[config.mk]
export PLATFORM = asap7
export DESIGN_NAME = mem_region_router
export DESIGN_NICKNAME = d
export VERILOG_FILES = /design/src/rtl/mem_region_pkg.sv /design/src/rtl/btn_sync_edge.sv /design/src/rtl/mem_region_router.sv
export SDC_FILE = /design/constraint.sdc
export NUM_CORES = 1
export LEC_CHECK = 0
export ABC_AREA = 0
export BUFFER_PORTS_ARGS = -buffer_cell BUFx2_ASAP7_75t_R
export CAP_MARGIN = 20
export CORE_UTILIZATION = 40
export CORNER = TC
export DETAILED_ROUTE_END_ITERATION = 10
export PLACE_DENSITY = 0.86
export SLEW_MARGIN = 20
export SYNTH_ARGS = -nofsm -noshare
export SYNTH_HDL_FRONTEND = slang
export SYNTH_SLANG_ARGS = --single-unit
export TNS_END_PERCENT = 20
[constraint.sdc]
# times in ps, capacitances in fF
create_clock -name CLK -period 339 [get_ports CLK]
set_input_delay 50.85 -clock CLK [delete_from_list [all_inputs] [get_ports CLK]]
set_output_delay 50.85 -clock CLK [all_outputs]
set_load 0.5 [all_outputs]
[src/rtl/mem_region_pkg.sv]
// Shared types for the data-memory region router: region classes, MMIO word map
// and the read token carried through the load-latency pipeline.
package mem_region_pkg;

  typedef enum logic [1:0] {
    REG_GEN      = 2'd0,
    REG_IMG_BASE = 2'd1,
    REG_MMIO     = 2'd2,
    REG_UNMAPPED = 2'd3
  } region_e;

  localparam logic [1:0] MMIO_LED  = 2'd0;
  localparam logic [1:0] MMIO_BTN  = 2'd1;
  localparam logic [1:0] MMIO_EDGE = 2'd2;
  localparam logic [1:0] MMIO_ID   = 2'd3;

  localparam int TOKEN_SEL_W = 8;

  typedef struct packed {
    logic                   valid;
    logic [TOKEN_SEL_W-1:0] sel;
    logic [31:0]            mmio_rdata;
    logic                   unmapped;
  } rd_token_t;

  // Region 0 is the general bank, the next num_img selects are image banks and the
  // all-ones select is MMIO; anything left over between them is unmapped.
  function automatic region_e region_of(input int unsigned sel,
                                        input int unsigned num_img,
                                        input int unsigned sel_w);
    if (sel == 0) return REG_GEN;
    if (sel <= num_img) return REG_IMG_BASE;
    if (sel == (32'd1 << sel_w) - 32'd1) return REG_MMIO;
    return REG_UNMAPPED;
  endfunction

endpackage

[src/rtl/btn_sync_edge.sv]
// Two-flop synchroniser for asynchronous button levels, followed by a delay flop
// so that a rising edge of the synchronised level produces a one-cycle pulse.
module btn_sync_edge
  import mem_region_pkg::*;
#(
  parameter int NUM_BTN = 4
) (
  input  logic               clk,
  input  logic               rst_n,
  input  logic [NUM_BTN-1:0] buttons,
  output logic [NUM_BTN-1:0] level,
  output logic [NUM_BTN-1:0] rise
);

  logic [NUM_BTN-1:0] meta;
  logic [NUM_BTN-1:0] sync;
  logic [NUM_BTN-1:0] prev;

  always_ff @(posedge clk or negedge rst_n) begin
    if (!rst_n) begin
      meta <= '0;
      sync <= '0;
      prev <= '0;
    end else begin
      meta <= buttons;
      sync <= meta;
      prev <= sync;
    end
  end

  assign level = sync;
  assign rise  = sync & ~prev;

endmodule

[src/rtl/mem_region_router.sv]
// Data-memory region router: decodes the CPU load/store port onto a general bank,
// a row of 8-bit image banks and a small MMIO block, and realigns read data to the
// banks' registered latency.
module mem_region_router
  import mem_region_pkg::*;
#(
  parameter int NUM_IMG_BANKS = 6,
  parameter int SEL_W         = 3,
  parameter int SEL_LSB       = 16,
  parameter int GEN_ADDR_W    = 12,
  parameter int IMG_ADDR_W    = 16,
  parameter int RD_LAT        = 1,
  parameter int NUM_BTN       = 4
) (
  input  logic                       CLK,
  input  logic                       RST_n,
  input  logic                       req_i,
  input  logic                       wren_i,
  input  logic [31:0]                address_i,
  input  logic [31:0]                data_i,
  input  logic [3:0]                 be_i,
  output logic [31:0]                data_o,
  output logic                       rvalid_o,
  output logic                       err_o,
  output logic [GEN_ADDR_W-1:0]      gen_addr_o,
  output logic [31:0]                gen_data_o,
  output logic [3:0]                 gen_be_o,
  output logic                       gen_wren_o,
  input  logic [31:0]                gen_q_i,
  output logic [IMG_ADDR_W-1:0]      img_addr_o,
  output logic [7:0]                 img_data_o,
  output logic [NUM_IMG_BANKS-1:0]   img_wren_o,
  input  logic [8*NUM_IMG_BANKS-1:0] img_q_i,
  input  logic [NUM_BTN-1:0]         buttons_i,
  output logic [7:0]                 LEDs_o
);

  logic [SEL_W-1:0]   sel;
  logic [SEL_W-1:0]   img_idx;
  logic [1:0]         mmio_word;
  region_e            region;
  logic               mmio_we;
  logic [NUM_BTN-1:0] btn_level;
  logic [NUM_BTN-1:0] btn_rise;
  logic [NUM_BTN-1:0] edge_cap;
  logic [NUM_BTN-1:0] edge_clr;
  logic [7:0]         leds;
  logic [31:0]        mmio_rdata;
  logic               err_q;
  logic               unused_addr;

  assign sel         = address_i[SEL_LSB +: SEL_W];
  assign img_idx     = sel - SEL_W'(1);
  assign mmio_word   = address_i[3:2];
  assign region      = region_of(32'(sel), NUM_IMG_BANKS, SEL_W);
  assign unused_addr = ^address_i;

  assign gen_addr_o = address_i[GEN_ADDR_W-1:0];
  assign gen_data_o = data_i;
  assign gen_be_o   = be_i;
  assign img_addr_o = address_i[IMG_ADDR_W-1:0];
  assign img_data_o = data_i[7:0];

  always_comb begin
    gen_wren_o = 1'b0;
    img_wren_o = '0;
    mmio_we    = 1'b0;
    if (req_i && wren_i) begin
      case (region)
        REG_GEN:      gen_wren_o = 1'b1;
        REG_IMG_BASE: if (be_i[0]) img_wren_o = NUM_IMG_BANKS'(1) << img_idx;
        REG_MMIO:     mmio_we = 1'b1;
        default:      ;
      endcase
    end
  end

  btn_sync_edge #(
    .NUM_BTN (NUM_BTN)
  ) u_btn (
    .clk     (CLK),
    .rst_n   (RST_n),
    .buttons (buttons_i),
    .level   (btn_level),
    .rise    (btn_rise)
  );

  assign edge_clr = (mmio_we && mmio_word == MMIO_EDGE) ? data_i[NUM_BTN-1:0] : '0;

  // A fresh edge wins over a simultaneous write-one-to-clear so no press is lost.
  always_ff @(posedge CLK or negedge RST_n) begin
    if (!RST_n) begin
      leds     <= '0;
      edge_cap <= '0;
    end else begin
      if (mmio_we && mmio_word == MMIO_LED && be_i[0]) leds <= data_i[7:0];
      edge_cap <= (edge_cap & ~edge_clr) | btn_rise;
    end
  end

  assign LEDs_o = leds;

  always_comb begin
    mmio_rdata = '0;
    case (mmio_word)
      MMIO_LED:  mmio_rdata = {24'h0, leds};
      MMIO_BTN:  mmio_rdata = 32'(btn_level);
      MMIO_EDGE: mmio_rdata = 32'(edge_cap);
      default:   mmio_rdata = {16'h0, 8'(SEL_W), 8'(NUM_IMG_BANKS)};
    endcase
  end

  rd_token_t launch;
  rd_token_t pipe [RD_LAT];
  rd_token_t tail;

  always_comb begin
    launch            = '0;
    launch.valid      = req_i && !wren_i;
    launch.sel        = TOKEN_SEL_W'(sel);
    launch.unmapped   = (region == REG_UNMAPPED);
    launch.mmio_rdata = (region == REG_MMIO) ? mmio_rdata : '0;
  end

  // Token delay matches the banks' registered read latency, so gen_q_i/img_q_i are
  // live exactly when the matching token reaches the tail.
  always_ff @(posedge CLK or negedge RST_n) begin
    if (!RST_n) begin
      for (int i = 0; i < RD_LAT; i++) pipe[i] <= '0;
    end else begin
      pipe[0] <= launch;
      for (int i = 1; i < RD_LAT; i++) pipe[i] <= pipe[i-1];
    end
  end

  assign tail = pipe[RD_LAT-1];

  region_e                tail_region;
  logic [TOKEN_SEL_W-1:0] tail_idx;

  assign tail_region = region_of(32'(tail.sel), NUM_IMG_BANKS, SEL_W);
  assign tail_idx    = tail.sel - TOKEN_SEL_W'(1);

  always_comb begin
    rvalid_o = tail.valid;
    data_o   = '0;
    if (tail.valid && !tail.unmapped) begin
      case (tail_region)
        REG_GEN: data_o = gen_q_i;
        REG_IMG_BASE: begin
          for (int k = 0; k < NUM_IMG_BANKS; k++) begin
            if (tail_idx == TOKEN_SEL_W'(k)) data_o = {24'h0, img_q_i[8*k +: 8]};
          end
        end
        REG_MMIO: data_o = tail.mmio_rdata;
        default:  data_o = '0;
      endcase
    end
  end

  always_ff @(posedge CLK or negedge RST_n) begin
    if (!RST_n) err_q <= 1'b0;
    else        err_q <= req_i && (region == REG_UNMAPPED);
  end

  assign err_o = err_q;

endmodule
[Yosys cells after proc, flatten, opt, wreduce, memory -nomap -nowiden]
Cells that the tools add are included.
Word-level totals
  register bits after elaboration: 62
  bits of input ports: 156
  output and inout bits: 121
Operators by class
  add/sub/neg operators: 2
  magnitude comparators: 2
  equal/unequal tests: 14
  shift operators: 1
  multiplexer cells: 42
  bitwise logic cells: 5
  reduce and logical (&&, ||, !) cells: 15
Operator list (number)
  2-to-1 mux 32 bit: 7
  one-hot mux 32 bit (3 select lines): 1
  one-hot mux 10 bit (3 select lines): 1
  2-to-1 mux 2 bit: 12
  2-to-1 mux 6 bit: 3
  == test 8 x 2 -> 1 bit, second input constant: 2
  == test 8 x 3 -> 1 bit, second input constant: 2
  zero test 8 bit: 2
  2-to-1 mux 1 bit: 16
  AND 4 bit: 2
  == test 2 bit, second input constant: 4
  == test 8 x 1 -> 1 bit, second input constant: 1
  2-to-1 mux 8 bit: 1
  NOT 4 bit: 2
  logical AND 1 bit: 7
  == test 2 x 1 -> 1 bit, second input constant: 3
  == test 3 bit, second input constant: 2
  less-or-equal comparator 3 bit, second input constant: 2
  zero test 2 bit: 3
  << shifter 1 x 3 -> 6 bit, first input constant: 1
  2-to-1 mux 4 bit: 1
  OR 4 bit: 1
  subtractor 3 x 1 -> 4 bit, second input constant: 1
  zero test 3 bit: 1
  2 further kinds: 3

[Longest topological paths before layout]
Gate-level depths: netlist (run 1).
  word-level depth: 16
  depth in mapped cells: 6
  mapped depth without buffers: 4

[Hierarchy]
Synthesis (run 1) repeated with hierarchy kept, for this count alone.
Second synthesis, totals
  cell total of the unflattened synthesis: 342
  area, all modules: 40.941 um^2
Modules (own cells, without submodules)
  mem_region_router: instances 1, cells an instance 317, area an instance 35.240 um^2
  btn_sync_edge: instances 1, cells an instance 25, area an instance 5.701 um^2

[Least setup slack after synthesis (run 1)]
Ideal clock, no wire load.
  kind: register -> output
  start point: reg pipe[34] in the netlist's numbering
  end point: out data_o[4]
  data arrival time: 218.6 ps
  slack: 69.6 ps
  stages on the path, launching flop included: 6
  buffers on the path: 1
  cells stage by stage: DFFASRHQNx1 BUFx2 AND2x2 AO21x1 AO222x2 OA21x2
On the way
  cells in the longest elaborated chain, start to end: 10
  elaborated cells on any way between the ends: 32
RTL lines
  start: declaration: RTL line mem_region_router.sv:114  | rd_token_t pipe [RD_LAT];
  subtractor 3 x 1 -> 4 bit / == test 3 bit (equally long branches): RTL line mem_region_router.sv:142, mem_region_pkg.sv:33
  zero test 8 bit / 2-to-1 mux 1 bit (equally long branches): RTL line mem_region_router.sv:152, mem_region_pkg.sv:33
  2-to-1 mux 8 bit / 2-to-1 mux 1 bit (equally long branches): RTL line mem_region_router.sv:152, mem_region_pkg.sv:33
  2-to-1 mux 32 bit / 2-to-1 mux 1 bit (equally long branches): RTL line mem_region_router.sv:152, mem_region_pkg.sv:32
  2-to-1 mux 32 bit / 2-to-1 mux 2 bit (equally long branches): RTL line mem_region_router.sv:152, mem_region_pkg.sv:34
  2-to-1 mux 32 bit / 2-to-1 mux 2 bit (equally long branches): RTL line mem_region_router.sv:152, mem_region_pkg.sv:33
  2-to-1 mux 32 bit / 2-to-1 mux 2 bit (equally long branches): RTL line mem_region_router.sv:152, mem_region_pkg.sv:32
  2-to-1 mux 32 bit, or another cell as far along: RTL line mem_region_router.sv:152  | if (tail_idx == TOKEN_SEL_W'(k)) data_o = {24'h0, img_q_i[8*k +: 8]};
  one-hot mux 32 bit (3 select lines) (*): RTL line mem_region_router.sv:148  | case (tail_region)
  2-to-1 mux 32 bit (*): RTL line mem_region_router.sv:147  | if (tail.valid && !tail.unmapped) begin
  end: declaration: RTL line mem_region_router.sv:22  | output logic [31:0] data_o,
Mark *: on every way between the ends. The rest lies on a longest branch, timed or not. The select of a mux whose other input is x is not followed.

[Final worst setup path (run 1)]
  start point: reg pipe[35] in the netlist's numbering
  end point: out data_o[4]
The elaborated chain is that of the path after synthesis.

==> results.toml, run 1 <==
[placed_design]
gp_congestion = 0.564
place_inst = 524
dp_worst_setup_slack_ps = 20.2
dp_hpwl_um = 877
place_area_sq_um = 49.5
port_buffers = 170

[route]
vias = 3398
dr_wl_m3_um = 448
drt_iter0_drc = 67
wl_per_cell_um = 1.91
routed_via_density = 6.23
ant_nets = 0
dr_wl_m4_um = 188
wl_um = 1040
drcViolationCount = 0
dr.pass1.iters = 4
wl_m2_um = 324

[finish]
fin_nets = 630
final_cells = 545
stdcell_area_sq_um = 52.1
layout-drive-gt1-share_pct = 60.0
n_antenna_cell = 0
area_delta_synth_final_pct = 31.4

[sta]
slew_headroom_pct = 49.7
max_clock_freq_mhz = 2930
finalCriticalPeriod_ps = 342
finalHoldViolations = 0
fin_skew_ps = 4.04
setup_tns_ps = -10.4
fin_crit_sh_pct = 101
max_slew.worst_pin.slew_ps = 161
finalSetupViolations = 6
final_max_slew_viol_count = 0
rsz0062_at_grt = "true"
worst_slack_ps = -2.55

[power]
p_comb_share_pct = 33.7
switchingPower_uw = 81.2
powerDensity_mw_per_mm2 = 5110
finalPower_uw = 266
p_int_uw = 185
seqPwrFrac_pct = 42.1
clock_power_share_pct = 24.2
power.leakage_uw = 0.0422
vdd_drop_max_mv = 1.84
p_sw_share_pct = 30.5

[global_route]
grt_pass1_vias = 3172
grt_use_total_pct = 8.32
grt_pass1_wl_um = 1530
overflow = 0
grt_start_max_net_pins = 38

[clock_tree]
clk_pin_slew_ps = 29
clockBufferDepth = 2
h-tree-depth = 2
cts_tree = "done"
clk_latency_ps = 50
clockRootBuffer = "BUFx2"
clock-sinks = 37
numCtsBuffers = 5

[logic_synthesis]
ys_warn_count = 1
synth_top_flop_cell = "DFFASRHQNx1"
async_reset_ff_share_pct = 100
ys_ff_latch = 37
synth_cell_type_count = 31
seq_area_frac_synth_pct = 35.4
syn_avg_cell_area_sq_um = 0.122
synthesis.area_sq_um = 39.7
syn_inst = 326

[die]
core-area_sq_um = 96.1
num_io_pins = 277
die-area_sq_um = 143
chipHeight_um = 12.0
rows = 36
start_util_pct = 41.3
die_w_um = 12.0

[worst_setup_path]
crit_type = "flip-flop to output pin"
critPathMaxFanout = 10
cp-start-kind = "flip-flop"
end_kind = "output pin"
crit_arrival_ps = 291
max_stage_delay_ps = 77
crit_path_cell_trace = "BUFx6f > AND2x2 > AO21x1 > AO222x2 > OA21x2 > BUFx2"
crit_slowest_cell = "DFFASRHQNx1"
worst-endpoint-required_ps = 288

[outcome]
violations = "negative setup slack"
outcome = "finished, violations left"

[job]
maxCapViolCount = 0

[min_path]
hold_path_class = "input port to flip-flop"
==> registers in the layout, indices dropped and copies added, names as in the netlist <==
register,flops
LEDs_o,8
edge_cap,4
pipe,12
rvalid_o,1
u_btn.level,4
u_btn.meta,4
u_btn.prev,4
==> cell families after synthesis <==
| kind of cell | count (synthesis) | share of synthesized area [%] |
|---|---|---|
| compound gates | 72 | 21.7 |
| buf+inv | 117 | 20.3 |
| flops | 37 | 35.4 |
| other cells | 2 | 0.221 |
| simple gates | 98 | 22.5 |
==> power by group through the flow <==
stage	logic (uW)	registers, uW	clock network, uW
global placement	81.3	115	0
CTS	87.7	112	66.1
detailed placement	82.4	116	0
global route	94.2	112	69.8
floorplan	57.8	114	0
finish	89.8	112	64.3
==> cells in the mapped netlist, types with 2 or more instances <==
library cell,n,area share (%)
BUFx2,77,14
AND2x2,54,12
DFFASRHQNx1,37,35
INVx1,32,3.5
AO21x1,23,5.1
NOR2x1,19,4.2
AND3x1,12,2.6
AO32x1,8,2.4
OA21x2,7,1.8
AO21x2,6,1.5
AOI21x1,6,1.8
AO222x2,5,2.2
AO22x1,5,1.7
NAND2x1,5,1.1
BUFx3,4,0.88
AND4x2,3,0.88
AO33x2,3,1.1
OA31x2,3,1.7
AO221x1,2,0.74
AOI221x1,2,1.0
BUFx6f,2,0.74
OAI22x1,2,0.74
==> cell type report <==
cell class,instances,area [sq um]
multi-input cells,170,17.8
well taps,72,2.10
inverters,32,1.46
repair buffers,190,14.6
tie cells,38,1.66
clock buffers,6,0.569
flip-flops and latches,37,14.0
fillers,516,43.9
==> cells in the final DEF (no fill, tap or decap), drive strengths merged <==
cell type and instances:
AO222 5, TIEHI 37, AND5 2, AO221 2, TIELO 1, OR3 1, INV 32, NOR2 19
AOI221 2, AO33 3, BUF 196, OAI22 2, OA21 7, AND4 4, AOI21 6, AO21 29
OA31 3, AO32 8, AND2 54, AO22 5, DFFASRHQN 37, NAND2 5, OR4 1, AND3 12
==> path summary, 6_finish.rpt <==
kind | startpoint | endpoint | slack (ps) | depth (start not counted)
worst min-delay path | address_i[17] | pipe[34] | 8 | 1
worst min register to register | u_btn.meta[2] | u_btn.level[2] | 45 | 1
max in group asynchronous | RST_n | LEDs_o[5] | 280 | 1
worst max register to register | u_btn.level[0] | pipe[1] | 173 | 4
worst max-delay path | pipe[35] | data_o[4] | -3 | 6
min in group asynchronous | RST_n | u_btn.meta[1] | 22 | 1
==> stage by stage <==
stage	utilization, %	hold WS, ps
detailed placement	51.6	47.4
floorplan	-	29.7
CTS	53.6	4.99
finish	54.3	7.76
global placement	51.6	46.7
global route	54.3	3.46
==> per-layer routing <==
metal | global-route usage, % | up-vias | part of all wire, %
M1 | - | 1273 | -
M2 | 18.0 | 1666 | 31
M3 | 16.1 | 303 | 43
M4 | 3.16 | 119 | 18
M5 | 2.92 | 37 | 6.7
M6 | 1.27 | 0 | 1.2
M7 | 0 | - | 0
==> critical path, delay by kind of cell, from the launching register on <==
family	cells	cell delay (ps)
DFF	1	77
AOI/OAI and AO/OA	3	89
and+or+nand+nor	1	23
buffers and inverters	2	50
==> repair_timing <==
action / in CTS / in global routing
hold buffers: 5 / 0
setup buffers: 7 / 3
gates resized for setup: 10 / 7
setup endpoints to repair: 30 / 30
endpoints found under the hold margin: 5 / 0
pin swaps: 2 / 0
Note: power is estimated with default switching activity, not from simulation.
==> run 2: changes to the inputs <==
--- a/config.mk
+++ b/config.mk
@@ -5,13 +5,14 @@
 export SDC_FILE = /design/constraint.sdc
 export NUM_CORES = 1
 export LEC_CHECK = 0
-export ABC_AREA = 0
+export ABC_AREA = 1
 export BUFFER_PORTS_ARGS = -buffer_cell BUFx2_ASAP7_75t_R
 export CAP_MARGIN = 20
-export CORE_UTILIZATION = 40
+export CORE_UTILIZATION = 41
 export CORNER = TC
 export DETAILED_ROUTE_END_ITERATION = 10
 export PLACE_DENSITY = 0.86
+export SKIP_CTS_REPAIR_TIMING = 1
 export SLEW_MARGIN = 20
 export SYNTH_ARGS = -nofsm -noshare
 export SYNTH_HDL_FRONTEND = slang
==> run 2 against run 1 <==
Compared with the run above: routed wire length is 5.8% higher; synthesized area is 7.5% higher; non-clock buffer count is 6 higher; register-to-register slack better by 7 ps; die area is 4.0% higher; the flow still finishes with violations (negative setup slack); clock skew is 1.7 ps higher; sequential power hardly changed; via count is 2.8% higher; critical path depth is 2 higher; sequential share of layout area is 1.6 points lower; total power is 4.5% higher; clock power is 10% higher.
==> results.toml, run 2 <==
[outcome]
outcome = "finished, violations left"
violations = "negative setup slack"

[worst_setup_path]
worst-endpoint-required_ps = 288
critPathMaxFanout = 13
crit_slowest_cell = "DFFASRHQNx1"
crit_path_cell_trace = "NAND2x2 > NOR2x2 > BUFx6f > NAND2x2 > NAND3x1 > NOR2x1 > AOI21x1 > BUFx2"
crit_type = "flip-flop to output pin"
end_kind = "output pin"
max_stage_delay_ps = 77
crit_arrival_ps = 294
r2r_cells = 3
crit_top_cell = "NAND2x2"
cp-start-kind = "flip-flop"

[sta]
fin_crit_sh_pct = 102
rsz0062_at_grt = "true"
worst_slack_ps = -6.17
max_clock_freq_mhz = 2900
finalSetupViolations = 8
final_max_slew_viol_count = 0
finalHoldViolations = 0
fin_skew_ps = 5.78
finalCriticalPeriod_ps = 345
slew_headroom_pct = 50.3
max_slew.worst_pin.slew_ps = 159

[die]
die-area_sq_um = 149
chipHeight_um = 12.2
die_w_um = 12.2
core-area_sq_um = 101
start_util_pct = 42.0
rows = 37
num_io_pins = 277

[route]
wl_um = 1100
drcViolationCount = 0
routed_via_density = 6.07
vias = 3494
dr.pass1.iters = 4
ant_nets = 0
drt_iter0_drc = 67
wl_per_cell_um = 1.92

[logic_synthesis]
ys_warn_count = 1
synth_compound_area_share_pct = 14.1
syn_avg_cell_area_sq_um = 0.122
syn_inst = 349
synth_top_flop_cell = "DFFASRHQNx1"
synth_xor_area_share_pct = 0
synthesis.area_sq_um = 42.6
synth_comb_area_leader = "simple AND/OR/NAND/NOR gates"
synth_area_leaders = "DFFASRHQNx1, BUFx2, AND3x1, NAND3x1, INVx1"
synth_cell_type_count = 27
synth_top_area_share_pct = 32.9
seq_area_frac_synth_pct = 32.9
yosysTopAreaCell = "DFFASRHQNx1"
async_reset_ff_share_pct = 100
synth_simple_gate_area_share_pct = 32.0
ys_ff_latch = 37
synth.most_common_cell = "BUFx2"
synth.top_cells.by_count = "BUFx2, AND3x1, INVx1"
post_synth_fa_ha_maj_area_fraction_pct = 0

[placed_design]
gp_congestion = 0.562
port_buffers = 170
dp_hpwl_um = 921
dp_worst_setup_slack_ps = 36.3

[clock_tree]
h-tree-depth = 2
clk_latency_ps = 54
clockRootBuffer = "BUFx2"
clk_pin_slew_ps = 36
clock-sinks = 37
numCtsBuffers = 5
cts_tree = "done"
clockBufferDepth = 2

[finish]
regMostFlops = "pipe"
n_antenna_cell = 0
largest_register_ffs = 12
fin_nets = 657
final_cell_mix = "BUFx2, AND3x1, INVx1"
layout-drive-gt1-share_pct = 45.0
fillers = 530
area_delta_synth_final_pct = 30.1
final_common_cell = "BUFx2"

[global_route]
grt_start_max_net_pins = 38
grt_use_total_pct = 8.54
overflow = 0
grt_pass1_wl_um = 1660
grt_pass1_vias = 3364

[job]
maxCapViolCount = 0

[min_path]
hold_path_class = "input port to flip-flop"
min_path_cells = 2

[power]
vdd_drop_max_mv = 1.64
power.leakage_uw = 0.0428
powerDensity_mw_per_mm2 = 5020
finalPower_uw = 278
## run 2: logic make-up (layout without fill, tap and decap cells)
logic type / after synthesis / in the layout
other: 2 / 38
and+or+nand+nor: 132 / 132
buffers and inverters: 130 / 247
AOI/OAI and AO/OA: 48 / 48
DFF: 37 / 37
## run 2: per-layer routing
layer	vias to the layer above	wire [um]	share of wire (%)	global-route usage [%]
M7	-	0	0	0
M4	90	170	15	4.73
M2	1754	361	33	17.5
M1	1338	-	-	-
M6	0	27	2.4	2.33
M3	253	486	44	16.4
M5	59	57	5.2	1.93
## run 2: power by group
group	internal, uW	switching (uW)
clock network	27.5	43.3
logic	45.9	48.3
registers	107	5.65
total	181	97.2
## run 2: metrics by stage
step | area (sq um) | instances | utilization, % | TNS, ps | hold slack [ps]
after global routing | 55.4 | 576 | 54.7 | -176 | 1.15
after floorplan | 44.2 | 385 | - | 0 | 29.7
after CTS | 53.1 | 557 | 52.4 | -329 | -9.56
final | 55.4 | 576 | 54.7 | -35.6 | 4.26
after global placement | 52.4 | 549 | 51.7 | 0 | 46.6
after detailed placement | 52.4 | 549 | 51.7 | 0 | 47.9
## run 2: critical path, delay by kind of cell (launching register included)
kind / cells / cell delay [ps]
flip-flops: 1 / 77
buffers and inverters: 2 / 51
AND/OR/NAND/NOR: 5 / 99
AO/OA/AOI/OAI: 1 / 11
## run 2: cell type report
class                           instances  area [sq um]  area share (%)
Clock buffer                            6         0.539           0.973
Clock inverter                          2         0.160           0.289
Inverter                               43          1.98            3.58
Multi-Input combinational cell        180          19.8            35.8
Sequential cell                        37          14.0            25.3
Tap cell                               74          2.16            3.89
Tie cell                               38          1.66            3.00
Timing Repair Buffer                  196          15.1            27.2
## run 2: final timing paths
kind	startpoint	endpoint	slack, ps
setup / recovery	pipe[33]	data_o[5]	-6
hold / removal	wren_i	rvalid_o	4
setup reg to reg	u_btn.level[0]	pipe[1]	180
hold reg to reg	u_btn.meta[3]	u_btn.level[3]	45
max in group asynchronous	RST_n	u_btn.prev[3]	282
min in group asynchronous	RST_n	u_btn.meta[3]	17
==> run 3: changes to the inputs <==
--- a/config.mk
+++ b/config.mk
@@ -11,7 +11,7 @@
 export CORE_UTILIZATION = 41
 export CORNER = TC
 export DETAILED_ROUTE_END_ITERATION = 10
-export PLACE_DENSITY = 0.86
+export PLACE_DENSITY = 0.89
 export SKIP_CTS_REPAIR_TIMING = 1
 export SLEW_MARGIN = 20
 export SYNTH_ARGS = -nofsm -noshare
==> run 3 against run 2 <==
Compared with the run above: via count increased by 2.4%; the run still ends with negative setup slack unresolved; critical endpoint is now data_o[2]; non-clock buffer count decreased by 11; sequential power is essentially flat.
==> results.toml, run 3 (synthesis results as in run 2) <==
[sta]
finalHoldViolations = 0
rsz0062_at_grt = "true"
finalSetupViolations = 1
final_max_slew_viol_count = 0
fin_skew_ps = 5.39
max_clock_freq_mhz = 2950
slew_headroom_pct = 50.5
fin_crit_sh_pct = 100
setup_tns_ps = -0.332
finalCriticalPeriod_ps = 339
worst_slack_ps = -0.332
whs_ps = 4.11
max_slew.worst_pin.slew_ps = 159

[clock_tree]
h-tree-depth = 2
clock-sinks = 37
clk_latency_ps = 52
numCtsBuffers = 5
clockBufferDepth = 2
cts_tree = "done"
clk_pin_slew_ps = 31
clockRootBuffer = "BUFx2"

[worst_setup_path]
worst-endpoint-required_ps = 288
reg2reg_from = "u_btn.level[0]"
path_buf_inv = 3
crit_path_cell_trace = "BUFx6f > NAND2x2 > NOR2x2 > BUFx12f > NAND2x1 > NAND3x1 > NOR2x1 > AOI21x1 > BUFx2"
crit_end = "data_o[2]"
path_depth = 9
r2r_cells = 3
crit_slowest_cell = "DFFASRHQNx1"
cp-start-kind = "flip-flop"
crit_arrival_ps = 288
max_stage_delay_ps = 69
critPathLaunch = "pipe[34]"
critPathMaxFanout = 8
reg2reg_slack_ps = 184
crit_type = "flip-flop to output pin"
cp_top_family = "simple AND/OR/NAND/NOR gates"
r2r-end = "pipe[1]"
end_kind = "output pin"

[outcome]
violations = "negative setup slack"
outcome = "finished, violations left"

[placed_design]
place_inst = 548
dp_hpwl_um = 929
gp_congestion = 0.540
place_area_sq_um = 52.4
port_buffers = 170

[power]
vdd_drop_max_mv = 2.53
powerDensity_mw_per_mm2 = 5250
power.leakage_uw = 0.0419

[route]
routed_via_density = 6.33
ant_nets = 0
wl_um = 1130
drt_iter0_drc = 49
wl_per_cell_um = 2.00
vias = 3578
drcViolationCount = 0
dr.pass1.iters = 4

[die]
die_w_um = 12.2
rows = 37
num_io_pins = 277
die-area_sq_um = 149
start_util_pct = 42.0
chipHeight_um = 12.2
core-area_sq_um = 101

[finish]
seqCellArea_sq_um = 14.0
final_cell_mix = "BUFx2, AND3x1, INVx1"
area_delta_synth_final_pct = 28.7
multi_input_comb_area_sq_um = 20.0
regMostFlops = "pipe"
layout-drive-gt1-share_pct = 44.4
fillers = 522
largest_register_ffs = 12
final_cells = 565
n_antenna_cell = 0
stdcell_area_sq_um = 54.9
final_common_cell = "BUFx2"
fin_nets = 646

[global_route]
grt_start_max_net_pins = 38
overflow = 0
grt_pass1_vias = 3478
grt_pass1_wl_um = 1710
grt_use_total_pct = 8.78

[job]
maxCapViolCount = 0

[min_path]
hold_path_class = "input port to flip-flop"
min_path_cells = 1
==> run 3: cell types whose count changed in the layout (fill, tap and decap cells not counted), moves of 2 or more <==
| cell | previous run | this run |
|---|---|---|
| BUFx3 | 15 | 6 |
| BUFx10 | 0 | 2 |
| NAND2x2 | 8 | 11 |
| NAND2x1 | 14 | 11 |
| INVx4 | 3 | 0 |
==> run 3: worst register-to-register path: stages (launching register included) <==
cell	delay [ps]
DFFASRHQNx1	73
OR3x1	35
OA21x2	19
AOI21x1	12
==> run 3: metrics by stage <==
stage	utilization, %	power, uW	setup slack [ps]
4_1_cts	52.5	284	-33.5
5_1_grt	54.1	298	-12.2
2_1_floorplan	-	175	73.7
3_3_place_gp	51.6	201	32.9
6_report	54.1	288	-0.332
3_5_place_dp	51.6	203	29.1
==> run 3: how the worst min path moves through the flow <==
stage / from / end
after floorplan: RST_n / LEDs_o[0]
final: address_i[16] / pipe[33]
after global routing: address_i[17] / pipe[34]
after global placement: u_btn.meta[3] / u_btn.level[3]
after detailed placement: u_btn.meta[1] / u_btn.level[1]
after CTS: buttons_i[3] / u_btn.meta[3]
==> run 3: layout make-up <==
type                    instances  area share (%)
multi-input cells             180            36.5
clock buffers                   8            1.54
repair buffers                185            25.9
well taps                      74            3.93
inverters                      43            3.54
flip-flops and latches         37            25.6
tie cells                      38            3.03
==> run 3: power by group <==
| group | total, uW | switching (uW) | internal, uW |
|---|---|---|---|
| logic | 92.7 | 48.4 | 44.3 |
| registers | 113 | 5.34 | 107 |
| clock network | 82.3 | 39.9 | 42.5 |
| total | 288 | 93.6 | 194 |
==> run 3: layer usage <==
| metal | up-vias | GRT usage [%] | wire [um] |
|---|---|---|---|
| M4 | 116 | 4.65 | 160 |
| M6 | 2 | 3.05 | 37 |
| M2 | 1807 | 18.6 | 367 |
| M1 | 1316 | - | - |
| M5 | 60 | 2.38 | 77 |
| M7 | - | 0 | 0 |
| M3 | 277 | 16.0 | 485 |
